[src/rtl/proc_pkg.sv]
// Shared processor definitions: opcodes, instruction field positions, fetch FSM states.
package proc_pkg;

  localparam logic [5:0] OP_RTYPE = 6'h00;
  localparam logic [5:0] OP_J     = 6'h02;
  localparam logic [5:0] OP_JAL   = 6'h03;
  localparam logic [5:0] OP_BEQ   = 6'h04;

  localparam int OPC_MSB = 31;
  localparam int OPC_LSB = 26;
  localparam int IMM_MSB = 15;
  localparam int IMM_LSB = 0;

  typedef enum logic [1:0] {
    S_IDLE,
    S_FETCH,
    S_EXEC,
    S_HALT
  } fetch_state_t;

endpackage

[src/rtl/next_pc_calc.sv]
// Next-PC select and adders, purely combinational (0 cycles); priority jr > j > taken branch > pc+1.
module next_pc_calc
  import proc_pkg::*;
#(
  parameter int ADDR_W = 10
) (
  input  logic [ADDR_W-1:0] pc,
  input  logic [31:0]       instr,
  input  logic [31:0]       reg_target,
  input  logic              jump,
  input  logic              jump_reg,
  input  logic              branch,
  input  logic              branch_taken,
  output logic [ADDR_W-1:0] pc_plus1,
  output logic [ADDR_W-1:0] next_pc
);

  logic [15:0]       imm;
  logic [ADDR_W-1:0] imm_sext;
  logic              unused_bits;

  assign imm = instr[IMM_MSB:IMM_LSB];

  // Sign-extend or truncate the 16-bit offset to ADDR_W; wrap-around is intended.
  always_comb begin
    imm_sext = '0;
    for (int i = 0; i < ADDR_W; i++) imm_sext[i] = imm[(i < 16) ? i : 15];
  end

  assign pc_plus1 = pc + ADDR_W'(1);

  always_comb begin
    next_pc = pc_plus1;
    if (jump_reg)                 next_pc = reg_target[ADDR_W-1:0];
    else if (jump)                next_pc = instr[ADDR_W-1:0];
    else if (branch && branch_taken) next_pc = pc_plus1 + imm_sext;
  end

  assign unused_bits = ^{instr, reg_target};

endmodule

[src/rtl/instr_fetch.sv]
// Instruction fetch FSM: request imem at pc, hold instr during EXEC (stall freezes it), minimum 2 cycles fetch-to-EXEC.
// Optional FETCH_TIMEOUT_EN: fault and halt after TIMEOUT un-acked FETCH cycles.
module instr_fetch
  import proc_pkg::*;
#(
  parameter int ADDR_W  = 10,
  parameter int TIMEOUT = 255
) (
  input  logic              clk,
  input  logic              rst,
  input  logic              start,
  input  logic              Jump,
  input  logic              JumpReg,
  input  logic              Branch,
  input  logic              Stop,
  input  logic              JAL,
  input  logic              branch_taken,
  input  logic [31:0]       reg_target,
  input  logic              stall,
  output logic              imem_req,
  output logic [ADDR_W-1:0] imem_addr,
  input  logic [31:0]       imem_rdata,
  input  logic              imem_ack,
  output logic [31:0]       instr,
  output logic [5:0]        opcode,
  output logic              instr_valid,
  output logic [ADDR_W-1:0] pc,
  output logic [ADDR_W-1:0] pc_link,
  output logic              halted,
  output logic              fault
);

  fetch_state_t      state, state_nx;
  logic [ADDR_W-1:0] pc_nx, pc_plus1, target;
  logic [31:0]       instr_nx;
  logic              timeout_hit;
  logic              unused_jal;

  next_pc_calc #(.ADDR_W(ADDR_W)) u_next_pc (
    .pc          (pc),
    .instr       (instr),
    .reg_target  (reg_target),
    .jump        (Jump),
    .jump_reg    (JumpReg),
    .branch      (Branch),
    .branch_taken(branch_taken),
    .pc_plus1    (pc_plus1),
    .next_pc     (target)
  );

`ifdef FETCH_TIMEOUT_EN
  localparam int CNT_W = $clog2(TIMEOUT + 1);
  logic [CNT_W-1:0] cnt;
  logic             fault_q;

  assign timeout_hit = (state == S_FETCH) && !imem_ack && (cnt == CNT_W'(TIMEOUT - 1));

  always_ff @(posedge clk) begin
    if (rst) begin
      cnt     <= '0;
      fault_q <= 1'b0;
    end else begin
      if (state == S_FETCH && !imem_ack) cnt <= cnt + 1'b1;
      else                               cnt <= '0;
      if (timeout_hit)                   fault_q <= 1'b1;
      else if (state == S_HALT && start) fault_q <= 1'b0;
    end
  end

  assign fault = fault_q;
`else
  logic [31:0] unused_timeout;
  assign unused_timeout = TIMEOUT;
  assign timeout_hit    = 1'b0;
  assign fault          = 1'b0;
`endif

  always_comb begin
    state_nx = state;
    pc_nx    = pc;
    instr_nx = instr;
    unique case (state)
      S_IDLE, S_HALT: begin
        if (start) begin
          pc_nx    = '0;
          state_nx = S_FETCH;
        end
      end
      S_FETCH: begin
        if (imem_ack) begin
          instr_nx = imem_rdata;
          state_nx = S_EXEC;
        end else if (timeout_hit) begin
          state_nx = S_HALT;
        end
      end
      S_EXEC: begin
        if (!stall) begin
          if (Stop) begin
            state_nx = S_HALT;
          end else begin
            pc_nx    = target;
            state_nx = S_FETCH;
          end
        end
      end
      default: state_nx = S_IDLE;
    endcase
  end

  always_ff @(posedge clk) begin
    if (rst) begin
      state <= S_IDLE;
      pc    <= '0;
      instr <= '0;
    end else begin
      state <= state_nx;
      pc    <= pc_nx;
      instr <= instr_nx;
    end
  end

  assign imem_req    = (state == S_FETCH);
  assign imem_addr   = pc;
  assign instr_valid = (state == S_EXEC);
  assign halted      = (state == S_HALT);
  assign opcode      = instr[OPC_MSB:OPC_LSB];
  assign pc_link     = pc_plus1;
  assign unused_jal  = JAL;

endmodule

[config.mk]
export PLATFORM = ihp-sg13g2
export DESIGN_NAME = instr_fetch
export DESIGN_NICKNAME = d
export VERILOG_FILES = /design/src/rtl/proc_pkg.sv /design/src/rtl/next_pc_calc.sv /design/src/rtl/instr_fetch.sv
export SDC_FILE = /design/constraint.sdc
export NUM_CORES = 1
export LEC_CHECK = 0
export ABC_AREA = 1
export BUFFER_PORTS_ARGS = -buffer_cell sg13g2_buf_2
export CORE_MARGIN = 25
export CORE_UTILIZATION = 48
export DETAILED_ROUTE_END_ITERATION = 10
export PLACE_DENSITY = 0.85
export SYNTH_ARGS = -nofsm -noshare
export SYNTH_HDL_FRONTEND = slang
export SYNTH_SLANG_ARGS = --single-unit
[constraint.sdc]
create_clock -name clk -period 1.8 [get_ports clk]
set_input_delay 0.18 -clock clk [delete_from_list [all_inputs] [get_ports clk]]
set_output_delay 0.18 -clock clk [all_outputs]
set_load 0.05 [all_outputs]
* After elaboration in Yosys (flattened, before gate mapping)
Cells that the tools add are included.
Cells by class: add/sub/neg operators 2, eq/ne operators 7, muxes and demuxes 12, reduce and logical (&&, ||, !) cells 7
Operators with widths (count):
- $mux W10 | 6
- $pmux W10 S2 | 1
- $add A10 B1 Y10 const B | 1
- $add A10 B10 Y10 | 1
- $mux W2 | 4
- $ne A2 B2 Y1 const B | 3
- $pmux W2 S3 | 1
- $eq A2 B2 Y1 const B | 2
- $reduce_and A4 Y1 | 1
- $reduce_and A3 Y1 | 1
- $eq A2 B1 Y1 const B | 1
- $logic_not A2 Y1 | 1
- $ne A2 B1 Y1 const B | 1
- $reduce_and A2 Y1 | 1
- $reduce_bool A2 Y1 | 1
- $reduce_or A2 Y1 | 1
- $logic_and A1 B1 Y1 | 1
Word-level totals: flip-flop bits (word level) 44, input bits 75

* Depth between registers and ports, before layout
Gate-level depths: netlist (run 1).
word-level depth 8, depth in mapped cells 22, mapped depth without buffers 22

* Cells and area by module
Synthesis (run 1) repeated with hierarchy kept, for this count alone.
Unflattened totals: cell total of the unflattened synthesis 422, area total of the unflattened synthesis 5317.9 µm²
Modules (own cells, without submodules):
- instr_fetch | times used 1, cells an instance 248, area each 3833.8 µm², seq. area each 2155.5 µm²
- next_pc_calc | times used 1, cells an instance 174, area each 1484.0 µm², seq. area each 0.0 µm²

* Worst setup path before layout (run 1)
Ideal clock, no wire load.
path type reg-to-reg, from register pc[0], in the netlist imem_addr[0], to register pc[9], in the netlist imem_addr[9], library setup time 0.118 ns, data arrival time 2.033 ns, data required time 1.682 ns, slack -0.351 ns, cell stages (with the launch flop) 17, clock period less this slack 2.151 ns, path through dfrbpq_1 nand2_2 nor3_2 nand4_1 xnor2_1 nand2_1 nand2_2 inv_2 nand2_2 nand2_2 nand3_1 nand2_2 o21ai_1 nand2_1 nand2_1 nand2_1 nand2_1
Between the ends: word-level cells in the longest chain between the ends 8
RTL lines:
- start: declaration | RTL line instr_fetch.sv:27 | output logic [ADDR_W-1:0] pc,
- start signal: assignment | RTL line instr_fetch.sv:118 | pc <= pc_nx;
- $add A10 B1 Y10 | RTL line next_pc_calc.sv:30 | assign pc_plus1 = pc + ADDR_W'(1);
- net pc_link[7] | RTL line instr_fetch.sv:28 | output logic [ADDR_W-1:0] pc_link,
- $add A10 B10 Y10 | RTL line next_pc_calc.sv:36 | else if (branch && branch_taken) next_pc = pc_plus1 + imm_sext;
- $mux W10 | RTL line next_pc_calc.sv:36
- $mux W10 | RTL line next_pc_calc.sv:35 | else if (jump) next_pc = instr[ADDR_W-1:0];
- $mux W10 | RTL line next_pc_calc.sv:34 | if (jump_reg) next_pc = reg_target[ADDR_W-1:0];
- $mux W10 | RTL line instr_fetch.sv:99 | if (Stop) begin
- $mux W10 | RTL line instr_fetch.sv:98 | if (!stall) begin
- $pmux W10 S2 | RTL line instr_fetch.sv:82 | unique case (state)
The timed path passes the listed nets, and every way through them passes these cells. The select of a mux whose other input is x is not followed. A chain may end at the register's enable or synchronous reset.

* Final worst setup path (run 1)
from register pc[2], in the netlist imem_addr[2], to register pc[9], in the netlist imem_addr[9]
Between the ends: word-level cells in the longest chain between the ends 8
RTL lines (RTL line):
- $add A10 B1 Y10 (*) | next_pc_calc.sv:30
- $add A10 B10 Y10 | next_pc_calc.sv:36
- $mux W10 (*) | next_pc_calc.sv:36
- $mux W10 (*) | next_pc_calc.sv:35
- $mux W10 (*) | next_pc_calc.sv:34
- $mux W10 (*) | instr_fetch.sv:99
- $mux W10 (*) | instr_fetch.sv:98
- $pmux W10 S2 (*) | instr_fetch.sv:82
Every way passes the cells marked *; elsewhere a longest branch is shown, timed or not. The select of a mux whose other input is x is not followed.

==> flow_metrics.tcl, run 1 <==
set metrics [dict create \
    place_ws_ns -0.01483 \
    tap_cells 0 \
    maxCapViolCount 0 \
    numPortBuffers 122 \
    drcViolationCount 0 \
    fill_cells 510 \
    fin_tns_setup_ns 0 \
    die_area_um2 22850 \
    grt_max_degree 9 \
    cts.clk_slew.worst_paths_ns 0.05 \
    r2r-start "imem_addr[2]" \
    setup_ws_ns 0.002065 \
    fmax_mhz 556.2 \
    clock_path_buffers 2 \
    via_per_inst 5.103 \
    p_leak_nw 229.4 \
    grt_pass1_vias 2936 \
    wire_per_inst_um 22.69 \
    numCtsBuffers 9 \
    critPathKind "reg -> reg" \
    num_io_pins 147 \
    htree_levels 3 \
    path_max_fanout 5 \
    setup_viol 0 \
    dp_cells 544 \
    top_layer "Metal4" \
    ir_worst_vdd_uv 7859 \
    yosys-top-cells-area "dfrbpq_1 44%, o21ai_1 9.8%, inv_1 7.8%" \
    min_path_type "in -> reg" \
    rows 26 \
    drv_slew 0 \
    hpwl_um 10910 \
    syn_inst 380 \
    r2r_cells 19 \
    p_total_mw 3.446 \
    die_h_um 151.2 \
    holdWs_ns 0.1048 \
    critPathLaunchType "flop" \
    drv_fanout 0 \
    r2r_end "imem_addr[9]" \
    utilization_pct 68.66 \
    metal2_length_um 6847 \
    place.gp.congestion 0.5563 \
    whs_endpoint "instr[19]" \
    rsz0062_at_grt "yes" \
    most-common-layout-cells "127 x buf_2, 72 x inv_1, 53 x o21ai_1" \
    synth_top_area_share_pct 43.89 \
    hold_violations 0 \
    final_layout_size_suffix_gt1_share_pct 30.52 \
    drt-total-wl_um 13160 \
    core_area_um2 9859 \
    antenna-diode-count 0 \
    cts-root-buf "buf_4" \
    route.metal4.wl_um 524 \
    power_density_nw_per_um2 509.0 \
    drt_iter0_markers 199 \
    vias 2960 \
    critPathCaptureType "flop" \
    area_growth_pct 37.83 \
    final.setup_skew_ns 0.005027 \
    synth_top_area_cell "dfrbpq_1" \
    dr_wl_metal3_um 5787 \
    fin_cells 580 \
    synth_cell_types 25 \
    max_slew_margin_pct 88.61 \
    synthesis.area_um2 4912 \
    place_area_um2 6334 \
    cts_tree "done" \
    hold_path_depth 3 \
    die_w_um 151.2 \
    synth-seq-cells 44 \
    fin_crit_ns 1.798 \
    final_common_cell "buf_2" \
    status "complete, no violations" \
    required_ns 1.91 \
    syn_area_per_cell_um2 12.93 \
    grt_pass1_wl_um 19270 \
    detail-route-antenna-nets 0 \
    yosysSeqAreaShare_pct 43.89 \
    drt_pass1_iterations 4 \
    antenna_found_initial 0 \
    hold_path_startpoint "imem_rdata[19]" \
    worst_slew_pin_slew_ns 0.2855 \
    clock-sinks 44 \
    arrival_ns 1.91 \
    r2r_slack_ns 0.002 \
    design_area_um2 6770 \
    fin_crit_sh_pct 99.89 \
    ys.warnings.count 1 \
    layout.nets 650 \
    start_util_pct 49.82 \
    clk_latency_ns 0.23 \
    grt.total_usage_pct 7.743 \
    grt.overflow.total 0 \
]
## state kept, by name, indices dropped and copies added (netlist names)
signal     flops
instr         32
imem_addr     10
state          2
## final cells by class
class	instances	area, µm²	share of cell area, %
Multi-Input combinational cell	233	2212	32.67
Sequential cell	44	2163	31.95
Timing Repair Buffer	170	1495	22.09
Inverter	72	399.2	5.897
Tie cell	45	326.6	4.824
Clock buffer	12	152.4	2.251
Clock inverter	4	21.77	0.3216
## worst max-delay path: stages, from the launching register on
cell	delay, ns
dfrbpq_2	0.21
inv_1	0.06
nor3_2	0.13
buf_8	0.11
nand4_1	0.13
buf_2	0.14
nor2_2	0.08
xor2_1	0.16
inv_2	0.06
nor2_2	0.06
nor2b_1	0.05
nand2_2	0.04
nand3_1	0.11
nand2_2	0.06
nor3_2	0.04
nor2b_1	0.06
nand2_1	0.06
nand2_2	0.04
nand2_2	0.04
nand2_1	0.03
## synthesized netlist by cell type, drive strengths merged
cell,instances
inv,72
nand2,53
o21ai,53
dfrbpq,44
a21oi,43
buf,29
nor2,20
nand3,17
nand2b,10
nor2b,7
xnor2,7
a221oi,6
nand4,5
nor3,4
xor2,4
a22oi,2
nand3b,1
or2,1
tiehi,1
tielo,1
## logic make-up after synthesis
kind of cell	Yosys count	synth area share [%]
buffers and inverters	101	12.34
xor gates and xnor gates	11	3.251
DFF	44	43.89
and+or+nand+nor	118	20.17
other	2	0.2955
AOI/OAI and AO/OA	104	20.06
## timing repair
item,CTS,global route
endpoints found under the setup margin,2,8
pin swaps,1,17
endpoints found under the hold margin,0,0
gates cloned,0,0
hold buffers,0,0
setup buffers,1,19
gates resized for setup,1,25
## worst max-delay path by stage
stage / to / slack [ns] / cells past startpoint / start
3_3_place_gp: imem_addr[9] / 0.08 / 18 / imem_addr[0]
3_5_place_dp: imem_addr[8] / -0.01 / 15 / imem_addr[0]
6_report: imem_addr[9] / 0.002 / 19 / imem_addr[2]
4_1_cts: imem_addr[8] / -0.04 / 15 / imem_addr[0]
5_1_grt: imem_addr[9] / -0.15 / 19 / imem_addr[0]
2_1_floorplan: imem_addr[9] / -0.24 / 16 / imem_addr[1]
## layer usage
layer / vias to the layer above / GRT usage, %
Metal2: 1270 / 19.81
Metal5: - / 0
Metal4: 0 / 0
Metal3: 98 / 12.07
Metal1: 1592 / -
## power by group
group | switching, mW | internal (mW) | total, mW
clock | 0.224 | 0.209 | 0.433
combinational | 0.907 | 0.372 | 1.28
sequential | 0.117 | 1.62 | 1.73
Power figures use the tool's default switching activity.
==> run 2, diff against run 1 <==
--- a/config.mk
+++ b/config.mk
@@ -7,9 +7,11 @@
 export LEC_CHECK = 0
 export ABC_AREA = 1
 export BUFFER_PORTS_ARGS = -buffer_cell sg13g2_buf_2
+export CORE_ASPECT_RATIO = 0.7
 export CORE_MARGIN = 25
 export CORE_UTILIZATION = 48
 export DETAILED_ROUTE_END_ITERATION = 10
+export GPL_TIMING_DRIVEN = 0
 export PLACE_DENSITY = 0.85
 export SYNTH_ARGS = -nofsm -noshare
 export SYNTH_HDL_FRONTEND = slang
==> run 2 against run 1 <==
Net effect: the run now ends with negative setup slack unresolved; hold slack worse by 0.010 ns; cell count up 3.4%; maximum frequency down 3.1%; sequential power about the same; first-iteration DRC count up 5.5%; clock skew up 0.0090 ns; sequential share of layout area down 0.60 points; clock power up 2%; critical endpoint unchanged; largest cell class unchanged; largest power group unchanged.
==> flow_metrics.tcl, run 2 (synthesis gave the netlist of run 1 again) <==
set metrics [dict create \
    clk_latency_ns 0.24 \
    fin_crit_ns 1.855 \
    r2r-start "imem_addr[0]" \
    path_max_fanout 5 \
    route.metal4.wl_um 778 \
    via_per_inst 5.285 \
    drv_fanout 0 \
    rsz0062_at_grt "yes" \
    antenna_found_initial 0 \
    grt_max_degree 9 \
    critPathKind "reg -> reg" \
    hold_path_depth 3 \
    violations "negative setup slack" \
    drt_iter0_markers 210 \
    design_area_um2 6900 \
    final_common_cell "buf_2" \
    fin_crit_sh_pct 103.0 \
    utilization_pct 69.15 \
    critPathCaptureType "flop" \
    cts_tree "done" \
    r2r_end "imem_addr[9]" \
    power_density_nw_per_um2 511.6 \
    fill_cells 509 \
    most-common-layout-cells "124 x buf_2, 73 x inv_1, 67 x buf_1" \
    p_leak_nw 232.9 \
    htree_levels 3 \
    critPathLaunchType "flop" \
    antenna-diode-count 0 \
    crit_start "imem_addr[0]" \
    maxCapViolCount 0 \
    cts.clk_slew.worst_paths_ns 0.06 \
    hold_violations 0 \
    start_util_pct 49.22 \
    regMostFlops "instr" \
    arrival_ns 1.97 \
    area_growth_pct 40.49 \
    setup_viol 2 \
    layout.nets 670 \
    die_h_um 134.6 \
    grt_pass1_vias 3099 \
    p_seq_share_pct 49.3 \
    drcViolationCount 0 \
    metal2_length_um 7493 \
    place_area_um2 6447 \
    setup_ws_ns -0.05460 \
    status "finished with violations" \
    die_area_um2 23010 \
    fin_cells 600 \
    r2r_cells 19 \
    num_io_pins 147 \
    p_comb_share_pct 38.2 \
    min_path_type "in -> reg" \
    cts-root-buf "buf_4" \
    pwr-share-clk_pct 12.5 \
    register_area_um2 2163 \
    largest_reg_flops 32 \
    rows 22 \
    numCtsBuffers 9 \
    drt-total-wl_um 14840 \
    p_sw_mw 1.313 \
    hpwl_um 11950 \
    multi_input_area_um2 2221 \
    ir_worst_vdd_uv 11740 \
    netSwitchingFraction_pct 37.19 \
    clock-sinks 44 \
    clock_path_buffers 2 \
    tap_cells 0 \
    core_area_um2 9979 \
    p_total_mw 3.530 \
    die_w_um 170.9 \
    fmax_mhz 539.2 \
    grt.total_usage_pct 8.225 \
    place.gp.congestion 0.5719 \
    place_ws_ns -0.1242 \
    vias 3171 \
    max_slew_margin_pct 89.43 \
    cp-endpoint "imem_addr[9]" \
    drt_pass1_iterations 4 \
    final.setup_skew_ns 0.01402 \
    grt_pass1_wl_um 20780 \
    final_layout_size_suffix_gt1_share_pct 29.00 \
    grt.overflow.total 0 \
    intPower_mw 2.217 \
    worst_slew_pin_slew_ns 0.2651 \
    dp_cells 560 \
    detail-route-antenna-nets 0 \
    wire_per_inst_um 24.74 \
    r2r_slack_ns -0.05 \
    numPortBuffers 122 \
    drv_slew 0 \
    required_ns 1.92 \
    dr_wl_metal3_um 6573 \
]
==> run 2: cell types whose count changed in the layout (fill, tap and decap cells not counted), sizes merged <==
cell | previous run | this run
buf | 182 | 202
==> run 2: how the worst min path moves through the flow <==
stage | startpoint | end | slack [ns]
finish | imem_rdata[2] | instr[2] | 0.09
global route | imem_rdata[0] | instr[0] | 0.08
CTS | imem_rdata[2] | instr[2] | 0.1
detailed placement | instr[22] | instr[22] | 0.32
global placement | state[1] | state[1] | 0.31
floorplan | imem_rdata[27] | instr[27] | 0.28
==> run 2: layout make-up <==
class | instances | area share, %
clock inverter | 4 | 0.3155
tie | 45 | 4.733
sequential | 44 | 31.34
buffer | 29 | 3.050
timing repair buffer | 161 | 20.40
clock buffer | 12 | 2.209
inverter | 72 | 5.759
multi-input combinational | 233 | 32.19
==> run 2: timing repair <==
| item | CTS | global route |
|---|---|---|
| hold buffers | 0 | 0 |
| pin swaps | 2 | 23 |
| setup buffers | 3 | 21 |
| setup endpoints to repair | 14 | 31 |
| resized for setup | 1 | 26 |
==> run 2: layer usage <==
layer | global-route usage, % | share of wire (%) | vias up
Metal5 | 0 | 0 | -
Metal4 | 0.1799 | 5.2 | 0
Metal3 | 13.39 | 44 | 133
Metal2 | 20.13 | 50 | 1407
Metal1 | - | - | 1631
==> run 2: stage by stage <==
step	TNS, ns	hold WS, ns
floorplan	-0.5046	0.2793
global placement	-0.007384	0.3086
detailed placement	-0.2071	0.3226
CTS	-0.02637	0.09615
global route	-0.3822	0.08218
finish	-0.07773	0.09470
==> run 2: critical path, cell delays in order, from the launching register on <==
cell	delay [ns]
dfrbpq_2	0.22
nand2_2	0.09
nor3_2	0.19
nand3_1	0.18
nand2_1	0.09
nand3_1	0.17
buf_1	0.14
inv_2	0.04
a21oi_2	0.03
nand2_2	0.04
nand2_2	0.06
nand2_2	0.04
nand3_1	0.08
nand2_2	0.06
nor3_2	0.04
nor2b_1	0.07
nand2_1	0.07
nand2_1	0.05
nand2_1	0.05
nand2_1	0.03
==> run 2: power groups by stage <==
stage	registers (mW)	logic, mW	clock network [mW]
finish	1.74	1.35	0.440
floorplan	2.04	0.550	0
CTS	1.74	1.30	0.443
detailed placement	1.76	1.29	0
global placement	1.75	1.22	0
global route	1.76	1.45	0.487
